**src/rtl/adc_capture_pkg.sv**
```systemverilog
// Shared types and trigger-mode encodings for the ADC capture controller.
package adc_capture_pkg;

    typedef enum logic [1:0] {
        ST_IDLE    = 2'd0,
        ST_ARMED   = 2'd1,
        ST_CAPTURE = 2'd2,
        ST_DONE    = 2'd3
    } state_t;

    localparam logic [1:0] MODE_IMM  = 2'd0;
    localparam logic [1:0] MODE_EXT  = 2'd1;
    localparam logic [1:0] MODE_RISE = 2'd2;
    localparam logic [1:0] MODE_FALL = 2'd3;

endpackage

```
**src/rtl/adc_trig_detect.sv**
```systemverilog
// Trigger qualifier: selects one channel, remembers the previous sample and
// produces a single-cycle trigger on a valid sample according to the mode.
module adc_trig_detect
    import adc_capture_pkg::*;
#(
    parameter int NUM_CH   = 2,
    parameter int SAMPLE_W = 16,
    parameter int CH_W     = 1
) (
    input  logic                       clk,
    input  logic                       reset_n,
    input  logic                       clear,
    input  logic                       en,
    input  logic [1:0]                 mode,
    input  logic [CH_W-1:0]            trig_ch,
    input  logic [SAMPLE_W-1:0]        threshold,
    input  logic [NUM_CH*SAMPLE_W-1:0] adc_data,
    input  logic                       adc_valid,
    input  logic                       ext_trig,
    output logic                       trig
);

    logic [NUM_CH-1:0][SAMPLE_W-1:0] ch;
    logic signed [SAMPLE_W-1:0]      cur, prev, thr;
    logic                            prev_vld, hit;

    assign ch  = adc_data;
    assign thr = threshold;

    // Out-of-range channel selects fall back to channel 0
    always_comb begin
        cur = ch[0];
        for (int i = 1; i < NUM_CH; i++)
            if (trig_ch == CH_W'(i)) cur = ch[i];
    end

    always_comb begin
        hit = 1'b0;
        case (mode)
            MODE_IMM:  hit = 1'b1;
            MODE_EXT:  hit = ext_trig;
            MODE_RISE: hit = prev_vld && (prev < thr) && (cur >= thr);
            default:   hit = prev_vld && (prev >= thr) && (cur < thr);
        endcase
    end

    assign trig = en && adc_valid && hit;

    always_ff @(posedge clk or negedge reset_n) begin
        if (!reset_n) begin
            prev     <= '0;
            prev_vld <= 1'b0;
        end else if (clear) begin
            prev_vld <= 1'b0;
        end else if (en && adc_valid) begin
            prev     <= cur;
            prev_vld <= 1'b1;
        end
    end

endmodule

```
**src/rtl/adc_capture_ctrl.sv**
```systemverilog
// Armed/triggered capture of a programmable number of decimated ADC samples
// into the capture FIFO, with sticky done/overflow status.
module adc_capture_ctrl
    import adc_capture_pkg::*;
#(
    parameter int NUM_CH   = 2,
    parameter int SAMPLE_W = 16,
    parameter int LEN_W    = 24,
    parameter int DEC_W    = 8,
    localparam int CH_W    = (NUM_CH > 1) ? $clog2(NUM_CH) : 1
) (
    input  logic                       clk,
    input  logic                       reset_n,
    input  logic                       arm,
    input  logic                       abort,
    input  logic [1:0]                 cfg_mode,
    input  logic [CH_W-1:0]            cfg_trig_ch,
    input  logic [SAMPLE_W-1:0]        cfg_threshold,
    input  logic [LEN_W-1:0]           cfg_length,
    input  logic [DEC_W-1:0]           cfg_decim,
    input  logic                       ext_trig,
    input  logic [NUM_CH*SAMPLE_W-1:0] adc_data,
    input  logic                       adc_valid,
    input  logic                       adc_ready,
    input  logic                       fifo_prog_full,
    input  logic                       fifo_busy,
    output logic [NUM_CH*SAMPLE_W-1:0] fifo_din,
    output logic                       fifo_wr_en,
    output logic                       busy,
    output logic                       done,
    output logic                       overflow,
    output logic [LEN_W-1:0]           sample_count
);

    state_t              state, state_nxt;
    logic [1:0]          mode_q;
    logic [CH_W-1:0]     ch_q;
    logic [SAMPLE_W-1:0] thr_q;
    logic [LEN_W-1:0]    len_q;
    logic [DEC_W-1:0]    decim_q, dcnt;
    logic                arm_ok, start, trig, fifo_block;
    logic                take, adv, wr, last, set_done, set_ovf;

    assign arm_ok     = arm && adc_ready && !fifo_busy && !abort;
    assign fifo_block = fifo_prog_full || fifo_busy;

    adc_trig_detect #(
        .NUM_CH   (NUM_CH),
        .SAMPLE_W (SAMPLE_W),
        .CH_W     (CH_W)
    ) u_trig (
        .clk       (clk),
        .reset_n   (reset_n),
        .clear     (start),
        .en        (state == ST_ARMED),
        .mode      (mode_q),
        .trig_ch   (ch_q),
        .threshold (thr_q),
        .adc_data  (adc_data),
        .adc_valid (adc_valid),
        .ext_trig  (ext_trig),
        .trig      (trig)
    );

    always_ff @(posedge clk or negedge reset_n) begin
        if (!reset_n) state <= ST_IDLE;
        else          state <= state_nxt;
    end

    always_comb begin
        state_nxt = state;
        set_done  = 1'b0;
        set_ovf   = 1'b0;
        if (abort) begin
            state_nxt = ST_IDLE;
        end else begin
            case (state)
                ST_IDLE, ST_DONE: if (arm_ok) state_nxt = ST_ARMED;
                ST_ARMED: begin
                    if (!adc_ready) begin
                        state_nxt = ST_IDLE;
                        set_ovf   = 1'b1;
                    end else if (last) begin
                        state_nxt = ST_DONE;
                        set_done  = 1'b1;
                    end else if (trig) begin
                        state_nxt = ST_CAPTURE;
                    end
                end
                ST_CAPTURE: begin
                    if (!adc_ready) begin
                        state_nxt = ST_IDLE;
                        set_ovf   = 1'b1;
                    end else if (fifo_block) begin
                        state_nxt = ST_DONE;
                        set_ovf   = 1'b1;
                    end else if (last) begin
                        state_nxt = ST_DONE;
                        set_done  = 1'b1;
                    end
                end
                default: state_nxt = ST_IDLE;
            endcase
        end
    end

    // The triggering sample is the first one written, so it also advances decimation
    always_comb begin
        busy  = (state == ST_ARMED) || (state == ST_CAPTURE);
        start = arm_ok && ((state == ST_IDLE) || (state == ST_DONE));
        take  = 1'b0;
        adv   = 1'b0;
        case (state)
            ST_ARMED: begin
                take = trig;
                adv  = trig;
            end
            ST_CAPTURE: begin
                take = adc_valid && (dcnt == '0);
                adv  = adc_valid;
            end
            default: ;
        endcase
        wr   = take && !fifo_block && !abort && adc_ready;
        last = wr && (len_q != '0) && ((sample_count + 1'b1) == len_q);
    end

    always_ff @(posedge clk or negedge reset_n) begin
        if (!reset_n) begin
            fifo_din     <= '0;
            fifo_wr_en   <= 1'b0;
            done         <= 1'b0;
            overflow     <= 1'b0;
            sample_count <= '0;
            dcnt         <= '0;
            mode_q       <= MODE_IMM;
            ch_q         <= '0;
            thr_q        <= '0;
            len_q        <= '0;
            decim_q      <= '0;
        end else begin
            fifo_wr_en <= wr;
            if (wr) fifo_din <= adc_data;
            if (start) begin
                mode_q       <= cfg_mode;
                ch_q         <= cfg_trig_ch;
                thr_q        <= cfg_threshold;
                len_q        <= cfg_length;
                decim_q      <= cfg_decim;
                done         <= 1'b0;
                overflow     <= 1'b0;
                sample_count <= '0;
                dcnt         <= '0;
            end else begin
                if (set_done) done <= 1'b1;
                if (set_ovf)  overflow <= 1'b1;
                if (wr && !(&sample_count)) sample_count <= sample_count + 1'b1;
                if (adv) dcnt <= (dcnt == decim_q) ? '0 : dcnt + 1'b1;
            end
        end
    end

endmodule

```
**config.mk**
```make
export PLATFORM = ihp-sg13g2
export DESIGN_NAME = adc_capture_ctrl
export DESIGN_NICKNAME = d
export VERILOG_FILES = /design/src/rtl/adc_capture_pkg.sv /design/src/rtl/adc_trig_detect.sv /design/src/rtl/adc_capture_ctrl.sv
export SDC_FILE = /design/constraint.sdc
export NUM_CORES = 1
export LEC_CHECK = 0
export ABC_CLOCK_PERIOD_IN_PS = 7300
export BUFFER_PORTS_ARGS = -buffer_cell sg13g2_buf_2
export CORE_MARGIN = 35
export CORE_UTILIZATION = 44
export DETAILED_ROUTE_END_ITERATION = 16
export PLACE_DENSITY = 0.66
export RECOVER_POWER = 50
export SETUP_SLACK_MARGIN = 0.15
export SLEW_MARGIN = 0
export SYNTH_ARGS = -nofsm -noshare
export SYNTH_HDL_FRONTEND = slang
export SYNTH_HIERARCHICAL = 1
export SYNTH_SLANG_ARGS = --single-unit
```
**constraint.sdc**
```tcl
create_clock -name clk -period 7.3 [get_ports clk]
set_clock_uncertainty 0.05 [all_clocks]
set_input_delay 0.73 -clock clk [delete_from_list [all_inputs] [get_ports clk]]
set_output_delay 0.73 -clock clk [all_outputs]
set_load 0.02 [all_outputs]
```
== Word level (Yosys, flattened, before mapping) ==
Cells that the tools add are included.

* Register bits: 137
* Bits of input ports: 92
* Word-level logic and storage cells: 103

* Reduce and logical (&&, ||, !) cells: 37
* Bitwise gates (word level): 1
* Multiplexer cells: 35
* Order comparisons: 4
* Equality and inequality tests: 10
* Add/sub/neg operators: 2

{| class="wikitable"
|+ Operators with widths
! operator !! count
|-
| $mux 24 || 2
|-
| $ge 16x16->1 || 2
|-
| $lt 16x16->1 || 2
|-
| $add 24x1->24 const B || 1
|-
| $eq 24x24->1 || 1
|-
| $mux 8 || 3
|-
| $reduce_and 24->1 || 1
|-
| $reduce_bool 24->1 || 1
|-
| $logic_and 1x1->1 || 17
|-
| $mux 16 || 1
|-
| $mux 2 || 8
|-
| $mux 1 || 15
|-
| $ne 5x5->1 const B || 2
|-
| $reduce_bool 2->1 || 5
|-
| $add 8x1->8 const B || 1
|-
| $eq 8x8->1 || 1
|-
| $logic_not 8->1 || 1
|-
| $pmux 1 s2 || 4
|-
| $eq 2x2->1 const B || 3
|-
| $pmux 2 s3 || 1
|-
| $eq 2x1->1 const B || 2
|-
| $logic_not 1->1 || 4
|-
| $logic_not 2->1 || 2
|-
| $logic_or 1x1->1 || 3
|-
| other kinds (6) || 6
|}

== Logic depth before layout (Yosys ltp) ==
Gate-level depths: netlist (run 1).

* Word-level depth: 18
* Gate-level depth with buffers: 20

== By module ==
The synthesis (run 1) kept the hierarchy.

{| class="wikitable"
|+ By module, submodules not included
! module !! seq. area each (um^2) !! cells each !! times used !! area an instance (um^2)
|-
| adc_capture_ctrl || 5878.7 || 575 || 1 || 11116.5
|-
| adc_trig_detect || 832.8 || 198 || 1 || 2755.8
|}

== Worst setup path after synthesis (run 1) ==
No wires, ideal clock.

* Path kind: input port to flip-flop
* Start: input port adc_data[13]
* End: register state[0]
* Arrival time: 2.628 ns
* Stages on the path: 15
* Library setup time: 0.139 ns
* Slack: 4.484 ns
* Path through: mux2_1 > xnor2_1 > nand2_1 > nor4_2 > nor2b_1 > a221oi_1 > mux2_1 > a22oi_1 > or4_1 > buf_4 > nor4_1 > nand4_1 > nor4_1 > nand4_1 > a221oi_1

* Longest elaborated chain between the ends: 15

{| class="wikitable"
|+ RTL lines
! what !! line !! text
|-
| start, declared || adc_capture_ctrl.sv:22 || <nowiki>input logic [NUM_CH*SAMPLE_W-1:0] adc_data,</nowiki>
|-
| $mux 16 * || adc_trig_detect.sv:34 || <nowiki>if (trig_ch == CH_W'(i)) cur = ch[i];</nowiki>
|-
| $lt 16x16->1 or $ge 16x16->1 (tied branches) || adc_trig_detect.sv:43, adc_trig_detect.sv:42 ||
|-
| $logic_and 1x1->1, on equally long branches || adc_trig_detect.sv:43, adc_trig_detect.sv:42 ||
|-
| $pmux 1 s3 * || adc_trig_detect.sv:39 || <nowiki>case (mode)</nowiki>
|-
| $logic_and 1x1->1 * || adc_trig_detect.sv:47 || <nowiki>assign trig = en && adc_valid && hit;</nowiki>
|-
| named net trig || adc_capture_ctrl.sv:41 || <nowiki>logic arm_ok, start, trig, fifo_block;</nowiki>
|-
| $pmux 1 s2 || adc_capture_ctrl.sv:113 || <nowiki>case (state)</nowiki>
|-
| $logic_and 1x1->1 (3 in series) || adc_capture_ctrl.sv:124 || <nowiki>wr = take && !fifo_block && !abort && adc_ready;</nowiki>
|-
| $logic_and 1x1->1 (2 in series) || adc_capture_ctrl.sv:125 || <nowiki>last = wr && (len_q != '0) && ((sample_count + 1'b1) == len_q);</nowiki>
|-
| $mux 2 || adc_capture_ctrl.sv:83 || <nowiki>end else if (last) begin</nowiki>
|-
| $mux 2 || adc_capture_ctrl.sv:80 || <nowiki>if (!adc_ready) begin</nowiki>
|-
| $pmux 2 s3 || adc_capture_ctrl.sv:77 || <nowiki>case (state)</nowiki>
|-
| $mux 2 || adc_capture_ctrl.sv:74 || <nowiki>if (abort) begin</nowiki>
|-
| end signal, assigned || adc_capture_ctrl.sv:67 || <nowiki>else state <= state_nxt;</nowiki>
|-
| end, declared || adc_capture_ctrl.sv:35 || <nowiki>state_t state, state_nxt;</nowiki>
|}

Mark *: on every way through the listed nets, which the timed path passes. The rest lies on a longest branch.
A chain may end at the register's enable or synchronous reset.

== Worst setup path in the final report (run 1) ==
* Start: register ch_q
* End: register sample_count[3]

* Longest elaborated chain between the ends: 11

{| class="wikitable"
|+ RTL lines
! what !! line !! text
|-
| start, declared || adc_capture_ctrl.sv:37 || <nowiki>logic [CH_W-1:0] ch_q;</nowiki>
|-
| start signal, assigned || adc_capture_ctrl.sv:146 || <nowiki>ch_q <= cfg_trig_ch;</nowiki>
|-
| $mux 16 * || adc_trig_detect.sv:34 ||
|-
| $lt 16x16->1 or $ge 16x16->1 (tied branches) || adc_trig_detect.sv:43, adc_trig_detect.sv:42 ||
|-
| $logic_and 1x1->1, on equally long branches || adc_trig_detect.sv:43, adc_trig_detect.sv:42 ||
|-
| $pmux 1 s3 * || adc_trig_detect.sv:39 ||
|-
| $logic_and 1x1->1 * || adc_trig_detect.sv:47 ||
|-
| named net trig || adc_capture_ctrl.sv:41 ||
|-
| $pmux 1 s2 * || adc_capture_ctrl.sv:113 ||
|-
| $logic_and 1x1->1 * (3 in series) || adc_capture_ctrl.sv:124 ||
|-
| $logic_and 1x1->1 * || adc_capture_ctrl.sv:157 || <nowiki>if (wr && !(&sample_count)) sample_count <= sample_count + 1'b1;</nowiki>
|-
| $reduce_bool 2->1 (no line) * || - ||
|-
| end signal, assigned || adc_capture_ctrl.sv:157 ||
|-
| end, declared || adc_capture_ctrl.sv:32 || <nowiki>output logic [LEN_W-1:0] sample_count</nowiki>
|}

Marks and branches as above.

==> metrics.log, run 1 <==
INFO  metric critical_path.startpoint_type = flip-flop
INFO  metric postCtsHoldBufs = 0
INFO  metric pwr_density_cell = 149 nW/µm²
INFO  metric drt_first_pass_iters = 4
INFO  metric cts_tree = done
INFO  metric p_total = 2.46 mW
INFO  metric post-route-util = 53.6%
INFO  metric cp.arrival = 3.32 ns
INFO  metric htree_levels = 5
INFO  metric globalRoute.totalOverflow = 0
INFO  metric measured_slew_at_the_worst_slew_check_pin = 0.416 ns
INFO  metric port_buffers = 151
INFO  metric layout_commonest_cell = dfrbpq_1
INFO  metric timing.setup.tns = 0 ns
INFO  metric result_of_the_run = finished, violations left
INFO  metric setup-violations-final = 0
INFO  metric cts_max_path_buffers = 3
INFO  metric hold_path.startpoint = u_trig/prev[1]
INFO  metric max_clock_freq = 321 MHz
INFO  metric tapcell.inserted = 0
INFO  metric finalWeightedCongestion = 0.558
INFO  metric proportion_of_netlist_area_held_by_the_largest_area_contributor = 48.4%
INFO  metric coreArea = 30800 µm²
INFO  metric rsz0062_at_grt = no
INFO  metric cts.repair.resized = 0
INFO  metric number_of_warnings_printed_during_yosys_synthesis = 4
INFO  metric dp_worst_setup_slack = 4.01 ns
INFO  metric crit_fanout = 8
INFO  metric starting_density_of_the_core = 45.0%
INFO  metric hold_path_end = u_trig/prev[1]
INFO  metric ff_to_ff_path_depth = 17
INFO  metric nNetsFinal = 1074
INFO  metric fp.dieArea = 61300 µm²
INFO  metric cts-root-buf = buf_8
INFO  metric max-vdd-ir-drop = 4.75 mV
INFO  metric crit_path_time_final = 3.12 ns
INFO  metric yosys.area.top_type = dfrbpq_1
INFO  metric detailed_place_hpwl = 25400 µm
INFO  metric worstHoldPathType = flip-flop to flip-flop
INFO  metric hold-path-cell-count = 2
INFO  metric grt_antenna_before_repair = 0
INFO  metric post_cts.repair.setup_buffers = 0
INFO  metric grt_max_degree = 17
INFO  metric first_global_vias = 6291
INFO  metric highest_layer = Metal4
INFO  metric crit_type = flip-flop to flip-flop
INFO  metric worstSkewPairLatency = 0.37 ns
INFO  metric r2r-start = ch_q
INFO  metric setup_ws = 4.18 ns
INFO  metric violations = max-fanout violations
INFO  metric power.static_leakage = 1000 nW
INFO  metric grt_first_pass_wirelength = 46200 µm
INFO  metric max_slew_margin = 83.4%
INFO  metric timing.final.crit_share = 42.7%
INFO  metric flow.area_growth_from_synthesis = 19.0%
INFO  metric placedCellCount = 931
INFO  metric timing_hold_violations_final = 0
INFO  metric num_vias = 6224
INFO  metric pins_over_their_fanout_limit = 1
INFO  metric wl_per_cell = 31.9 µm
INFO  metric drt_metal2_wl = 16600 µm
INFO  metric slew_violations = 0
INFO  metric sum_of_metal4_wire_segment_lengths_after_detailed_routing = 903 µm
INFO  metric worst_ep_required_time = 7.50 ns
INFO  metric wl_metal3 = 14000 µm
INFO  metric routed_via_density = 6.29
INFO  metric floorplan_die_height = 248 µm
INFO  metric design.portCount = 152
INFO  metric end_kind = flip-flop
INFO  metric die_width = 248 µm
INFO  metric syn_area_per_cell = 17.9 µm²
INFO  metric ff2ff_setup_slack = 4.18 ns
INFO  metric drtIter0Drc = 245
INFO  metric worst_setup_hold_path_clk_slew = 0.03 ns
INFO  metric gr-usage-all-layers = 6.66%
INFO  metric route.antenna.remaining_nets = 0
INFO  metric drv.max_cap_violation_count = 0
INFO  metric reg_to_reg_critical_path_endpoint = sample_count[3]
INFO  metric seq_area_frac_synth = 48.4%
INFO  metric mostFrequentLayoutCells = dfrbpq_1 (137), mux2_1 (105), buf_2 (104)
INFO  metric synthDistinctLibCells = 38
INFO  metric syn-cell-area = 13900 µm²
INFO  metric synth_fp_nets = 865
INFO  metric syn-instance-count = 773
INFO  metric layout.cells.non_filler = 989
INFO  metric clock_sinks = 137
INFO  metric drcViolationCount = 0
INFO  metric finalWirelength = 31500 µm
INFO  metric core.rowCount = 46
INFO  metric drive_gt1_share = 16.9%
INFO  metric tritoncts.num_buffers = 49
INFO  metric post_synth_main_area_contributors = dfrbpq_1 (48%), mux2_1 (14%), nor2_1 (3.2%)
INFO  metric ys_seq_elements = 137
INFO  metric diodes = 0
## power by group
group	switching, mW	internal, mW
Clock	0.274	0.652
Sequential	0.0760	1.16
Combinational	0.142	0.157
Total	0.492	1.97
## state kept, by name (all words and copies together) (netlist names)
signal,flops
ch_q,1
dcnt,8
decim_q,8
done,1
fifo_din,32
fifo_wr_en,1
len_q,24
mode_q,2
overflow,1
sample_count,24
state,2
thr_q,16
u_trig/prev,16
u_trig/prev_vld,1
## kinds of logic (layout without fill, tap and decap cells)
group	count (synthesis)	in the layout	share of synthesized area (%)
flops	137	137	48.4
simple gates	280	280	18.4
mux	105	105	13.7
buf+inv	88	304	5.99
compound gates	114	114	8.38
xor+xnor	49	49	5.13
## per-layer routing
metal / GRT usage, % / vias up
Metal1: - / 3224
Metal2: 16.0 / 2882
Metal3: 10.9 / 118
Metal4: 0.223 / 0
Metal5: 0 / -
## area by class of cell
type	count	area, µm²
Clock buffer	49	1500
Clock inverter	9	49.0
Fill cell	1698	14300
Inverter	41	236
Multi-Input combinational cell	548	6330
Sequential cell	137	6710
Timing Repair Buffer	205	1680
## per-stage QoR
step | area [µm²] | hold slack (ns)
2_1_floorplan | 13900 | 0.231
5_1_grt | 16500 | 0.266
4_1_cts | 16600 | 0.255
3_3_place_gp | 15000 | 0.243
3_5_place_dp | 15000 | 0.248
6_report | 16500 | 0.251
## cell usage after synthesis (all sizes together)
| cell | instances |
|---|---|
| nand2b | 24 |
| nand3b | 2 |
| or3 | 2 |
| nor2 | 64 |
| nand3 | 30 |
| nand4 | 17 |
| nor2b | 26 |
| mux2 | 105 |
| and3 | 5 |
| a22oi | 15 |
| and2 | 11 |
| xor2 | 24 |
| a21oi | 38 |
| dfrbpq | 137 |
| inv | 41 |
| a221oi | 9 |
| nand2 | 43 |
| xnor2 | 25 |
| o21ai | 42 |
| nor3 | 17 |
| buf | 47 |
| or2 | 8 |
| a21o | 10 |
| nor4 | 23 |
| or4 | 4 |
| and4 | 4 |
## worst max-delay path by stage
stage	startpoint	slack, ns	end
4_1_cts	ch_q	4.18	sample_count[5]
3_3_place_gp	adc_data[29]	4.04	sample_count[2]
3_5_place_dp	adc_data[13]	4.01	sample_count[4]
6_report	ch_q	4.18	sample_count[3]
5_1_grt	ch_q	3.91	sample_count[1]
2_1_floorplan	adc_data[13]	4.48	state[0]
## critical path, stage by stage, from the launching register on
cell,delay (ns)
dfrbpq_1,0.25
buf_1,0.19
buf_1,0.19
nor2b_1,0.06
a21oi_1,0.19
xnor2_1,0.12
nor4_2,0.15
nor2b_1,0.14
a221oi_1,0.12
mux2_1,0.21
a22oi_1,0.12
or4_1,0.35
inv_8,0.07
o21ai_1,0.19
buf_1,0.17
buf_1,0.16
o21ai_1,0.12
a21o_1,0.13
Power figures use the tool's default switching activity.
==> run 2, diff against run 1 <==
--- a/config.mk
+++ b/config.mk
@@ -5,7 +5,7 @@
 export SDC_FILE = /design/constraint.sdc
 export NUM_CORES = 1
 export LEC_CHECK = 0
-export ABC_CLOCK_PERIOD_IN_PS = 7300
+export ABC_CLOCK_PERIOD_IN_PS = 3200
 export BUFFER_PORTS_ARGS = -buffer_cell sg13g2_buf_2
 export CORE_MARGIN = 35
 export CORE_UTILIZATION = 44
==> constraint.sdc (replaced) <==
create_clock -name clk -period 3.2 [get_ports clk]
set_clock_uncertainty 0.05 [all_clocks]
set_input_delay 0.32 -clock clk [delete_from_list [all_inputs] [get_ports clk]]
set_output_delay 0.32 -clock clk [all_outputs]
set_load 0.02 [all_outputs]
==> metrics.log, run 2 (same netlist as run 1, synthesis figures left out) <==
INFO  metric postCtsHoldBufs = 0
INFO  metric cts_max_path_buffers = 3
INFO  metric routed_via_density = 6.25
INFO  metric worstHoldPathType = primary input to flip-flop
INFO  metric worst_setup_hold_path_clk_slew = 0.02 ns
INFO  metric coreArea = 30800 µm²
INFO  metric diodes = 0
INFO  metric result_of_the_run = finished, violations left
INFO  metric slew_violations = 0
INFO  metric first_global_vias = 6425
INFO  metric drt_first_pass_iters = 4
INFO  metric drt_metal2_wl = 16700 µm
INFO  metric starting_density_of_the_core = 45.0%
INFO  metric fp.dieArea = 61300 µm²
INFO  metric max-vdd-ir-drop = 5.76 mV
INFO  metric worstSkewPairLatency = 0.37 ns
INFO  metric pwr_density_cell = 339 nW/µm²
INFO  metric floorplan_die_height = 248 µm
INFO  metric num_vias = 6222
INFO  metric rsz0062_at_grt = no
INFO  metric tapcell.inserted = 0
INFO  metric htree_levels = 5
INFO  metric flow.area_growth_from_synthesis = 19.9%
INFO  metric nNetsFinal = 1080
INFO  metric drive_gt1_share = 19.4%
INFO  metric regMostFlops = fifo_din
INFO  metric drcViolationCount = 0
INFO  metric crit_fanout = 8
INFO  metric timing.setup.tns = 0 ns
INFO  metric grt_max_degree = 17
INFO  metric cts-root-buf = buf_8
INFO  metric route.antenna.remaining_nets = 0
INFO  metric max_clock_freq = 349 MHz
INFO  metric end_kind = flip-flop
INFO  metric max_slew_margin = 84.6%
INFO  metric gr-usage-all-layers = 6.86%
INFO  metric ff2ff_setup_slack = 0.34 ns
INFO  metric setup_ws = 0.338 ns
INFO  metric core.rowCount = 46
INFO  metric largest_registers = fifo_din: 32 flops, len_q: 24 flops, sample_count: 24 flops
INFO  metric crit_path_time_final = 2.86 ns
INFO  metric highest_layer = Metal5
INFO  metric worst_ep_required_time = 3.38 ns
INFO  metric setup-violations-final = 0
INFO  metric measured_slew_at_the_worst_slew_check_pin = 0.387 ns
INFO  metric cp.arrival = 3.04 ns
INFO  metric drtIter0Drc = 281
INFO  metric pins_over_their_fanout_limit = 1
INFO  metric critical_path.startpoint_type = flip-flop
INFO  metric violations = max-fanout violations
INFO  metric tritoncts.num_buffers = 49
INFO  metric finalWirelength = 32100 µm
INFO  metric die_width = 248 µm
INFO  metric largest_reg_flops = 32
INFO  metric detailed_place_hpwl = 25700 µm
INFO  metric clock_sinks = 137
INFO  metric cts_tree = done
INFO  metric layout_commonest_cell = dfrbpq_1
INFO  metric ff_to_ff_path_depth = 17
INFO  metric crit_type = flip-flop to flip-flop
INFO  metric grt_first_pass_wirelength = 47600 µm
INFO  metric port_buffers = 151
INFO  metric finalWeightedCongestion = 0.555
INFO  metric drv.max_cap_violation_count = 0
INFO  metric grt_antenna_before_repair = 0
INFO  metric timing.final.crit_share = 89.4%
INFO  metric wl_per_cell = 32.3 µm
INFO  metric sum_of_metal4_wire_segment_lengths_after_detailed_routing = 1210 µm
INFO  metric globalRoute.totalOverflow = 0
INFO  metric power.static_leakage = 994 nW
INFO  metric design.portCount = 152
INFO  metric dp_worst_setup_slack = 0.170 ns
INFO  metric post-route-util = 54.0%
INFO  metric timing_hold_violations_final = 0
INFO  metric hold-path-cell-count = 3
INFO  metric mostFrequentLayoutCells = dfrbpq_1 (136), buf_2 (123), mux2_1 (104)
INFO  metric wl_metal3 = 14100 µm
INFO  metric p_total = 5.63 mW
[run 2: metal layers]
| metal | track usage (%) | vias up |
|---|---|---|
| Metal3 | 11.0 | 124 |
| Metal1 | - | 3238 |
| Metal4 | 0.223 | 4 |
| Metal5 | 0 | - |
| Metal2 | 16.7 | 2856 |
[run 2: worst max-delay path: stages (launching register included)]
cell	delay, ns
dfrbpq_2	0.23
buf_4	0.13
buf_1	0.09
mux2_1	0.19
nor2_1	0.07
a221oi_1	0.05
a221oi_1	0.22
nor2b_1	0.07
a221oi_1	0.22
mux2_2	0.19
a22oi_1	0.08
or4_1	0.23
buf_4	0.11
nor4_2	0.16
nand4_1	0.20
nor4_2	0.15
nand4_1	0.14
a221oi_1	0.13
[run 2: cell type report]
class,instances,area [µm²]
Clock inverter,9,49.0
Multi-Input combinational cell,548,6350
Clock buffer,49,1500
Timing Repair Buffer,211,1780
Fill cell,1703,14200
Sequential cell,137,6710
Inverter,41,236
[run 2: path summary, 6_finish.rpt]
path / start / to
worst min register to register: overflow / overflow
worst min-delay path: cfg_length[6] / len_q[6]
worst max register to register: ch_q / state[0]
min in group asynchronous: reset_n / sample_count[5]
max in group asynchronous: reset_n / fifo_din[31]
worst max-delay path: ch_q / state[0]
[run 2: repair_timing]
| action | CTS | global route |
|---|---|---|
| resized for setup | 0 | 7 |
| pin swaps | 1 | 4 |
| setup buffers | 1 | 2 |
| endpoints found under the setup margin | 1 | 35 |
[run 2: per-stage QoR]
step | instance area (µm²) | hold WS (ns) | std cells
2_1_floorplan | 13900 | 0.231 | 773
3_3_place_gp | 15100 | 0.245 | 934
3_5_place_dp | 15100 | 0.247 | 934
4_1_cts | 16600 | 0.0379 | 993
5_1_grt | 16600 | 0.0292 | 995
6_report | 16600 | 0.0587 | 995
[run 2: power by group]
group / switching (mW) / internal [mW]
registers: 0.183 / 2.64
logic: 0.325 / 0.363
clock network: 0.631 / 1.49
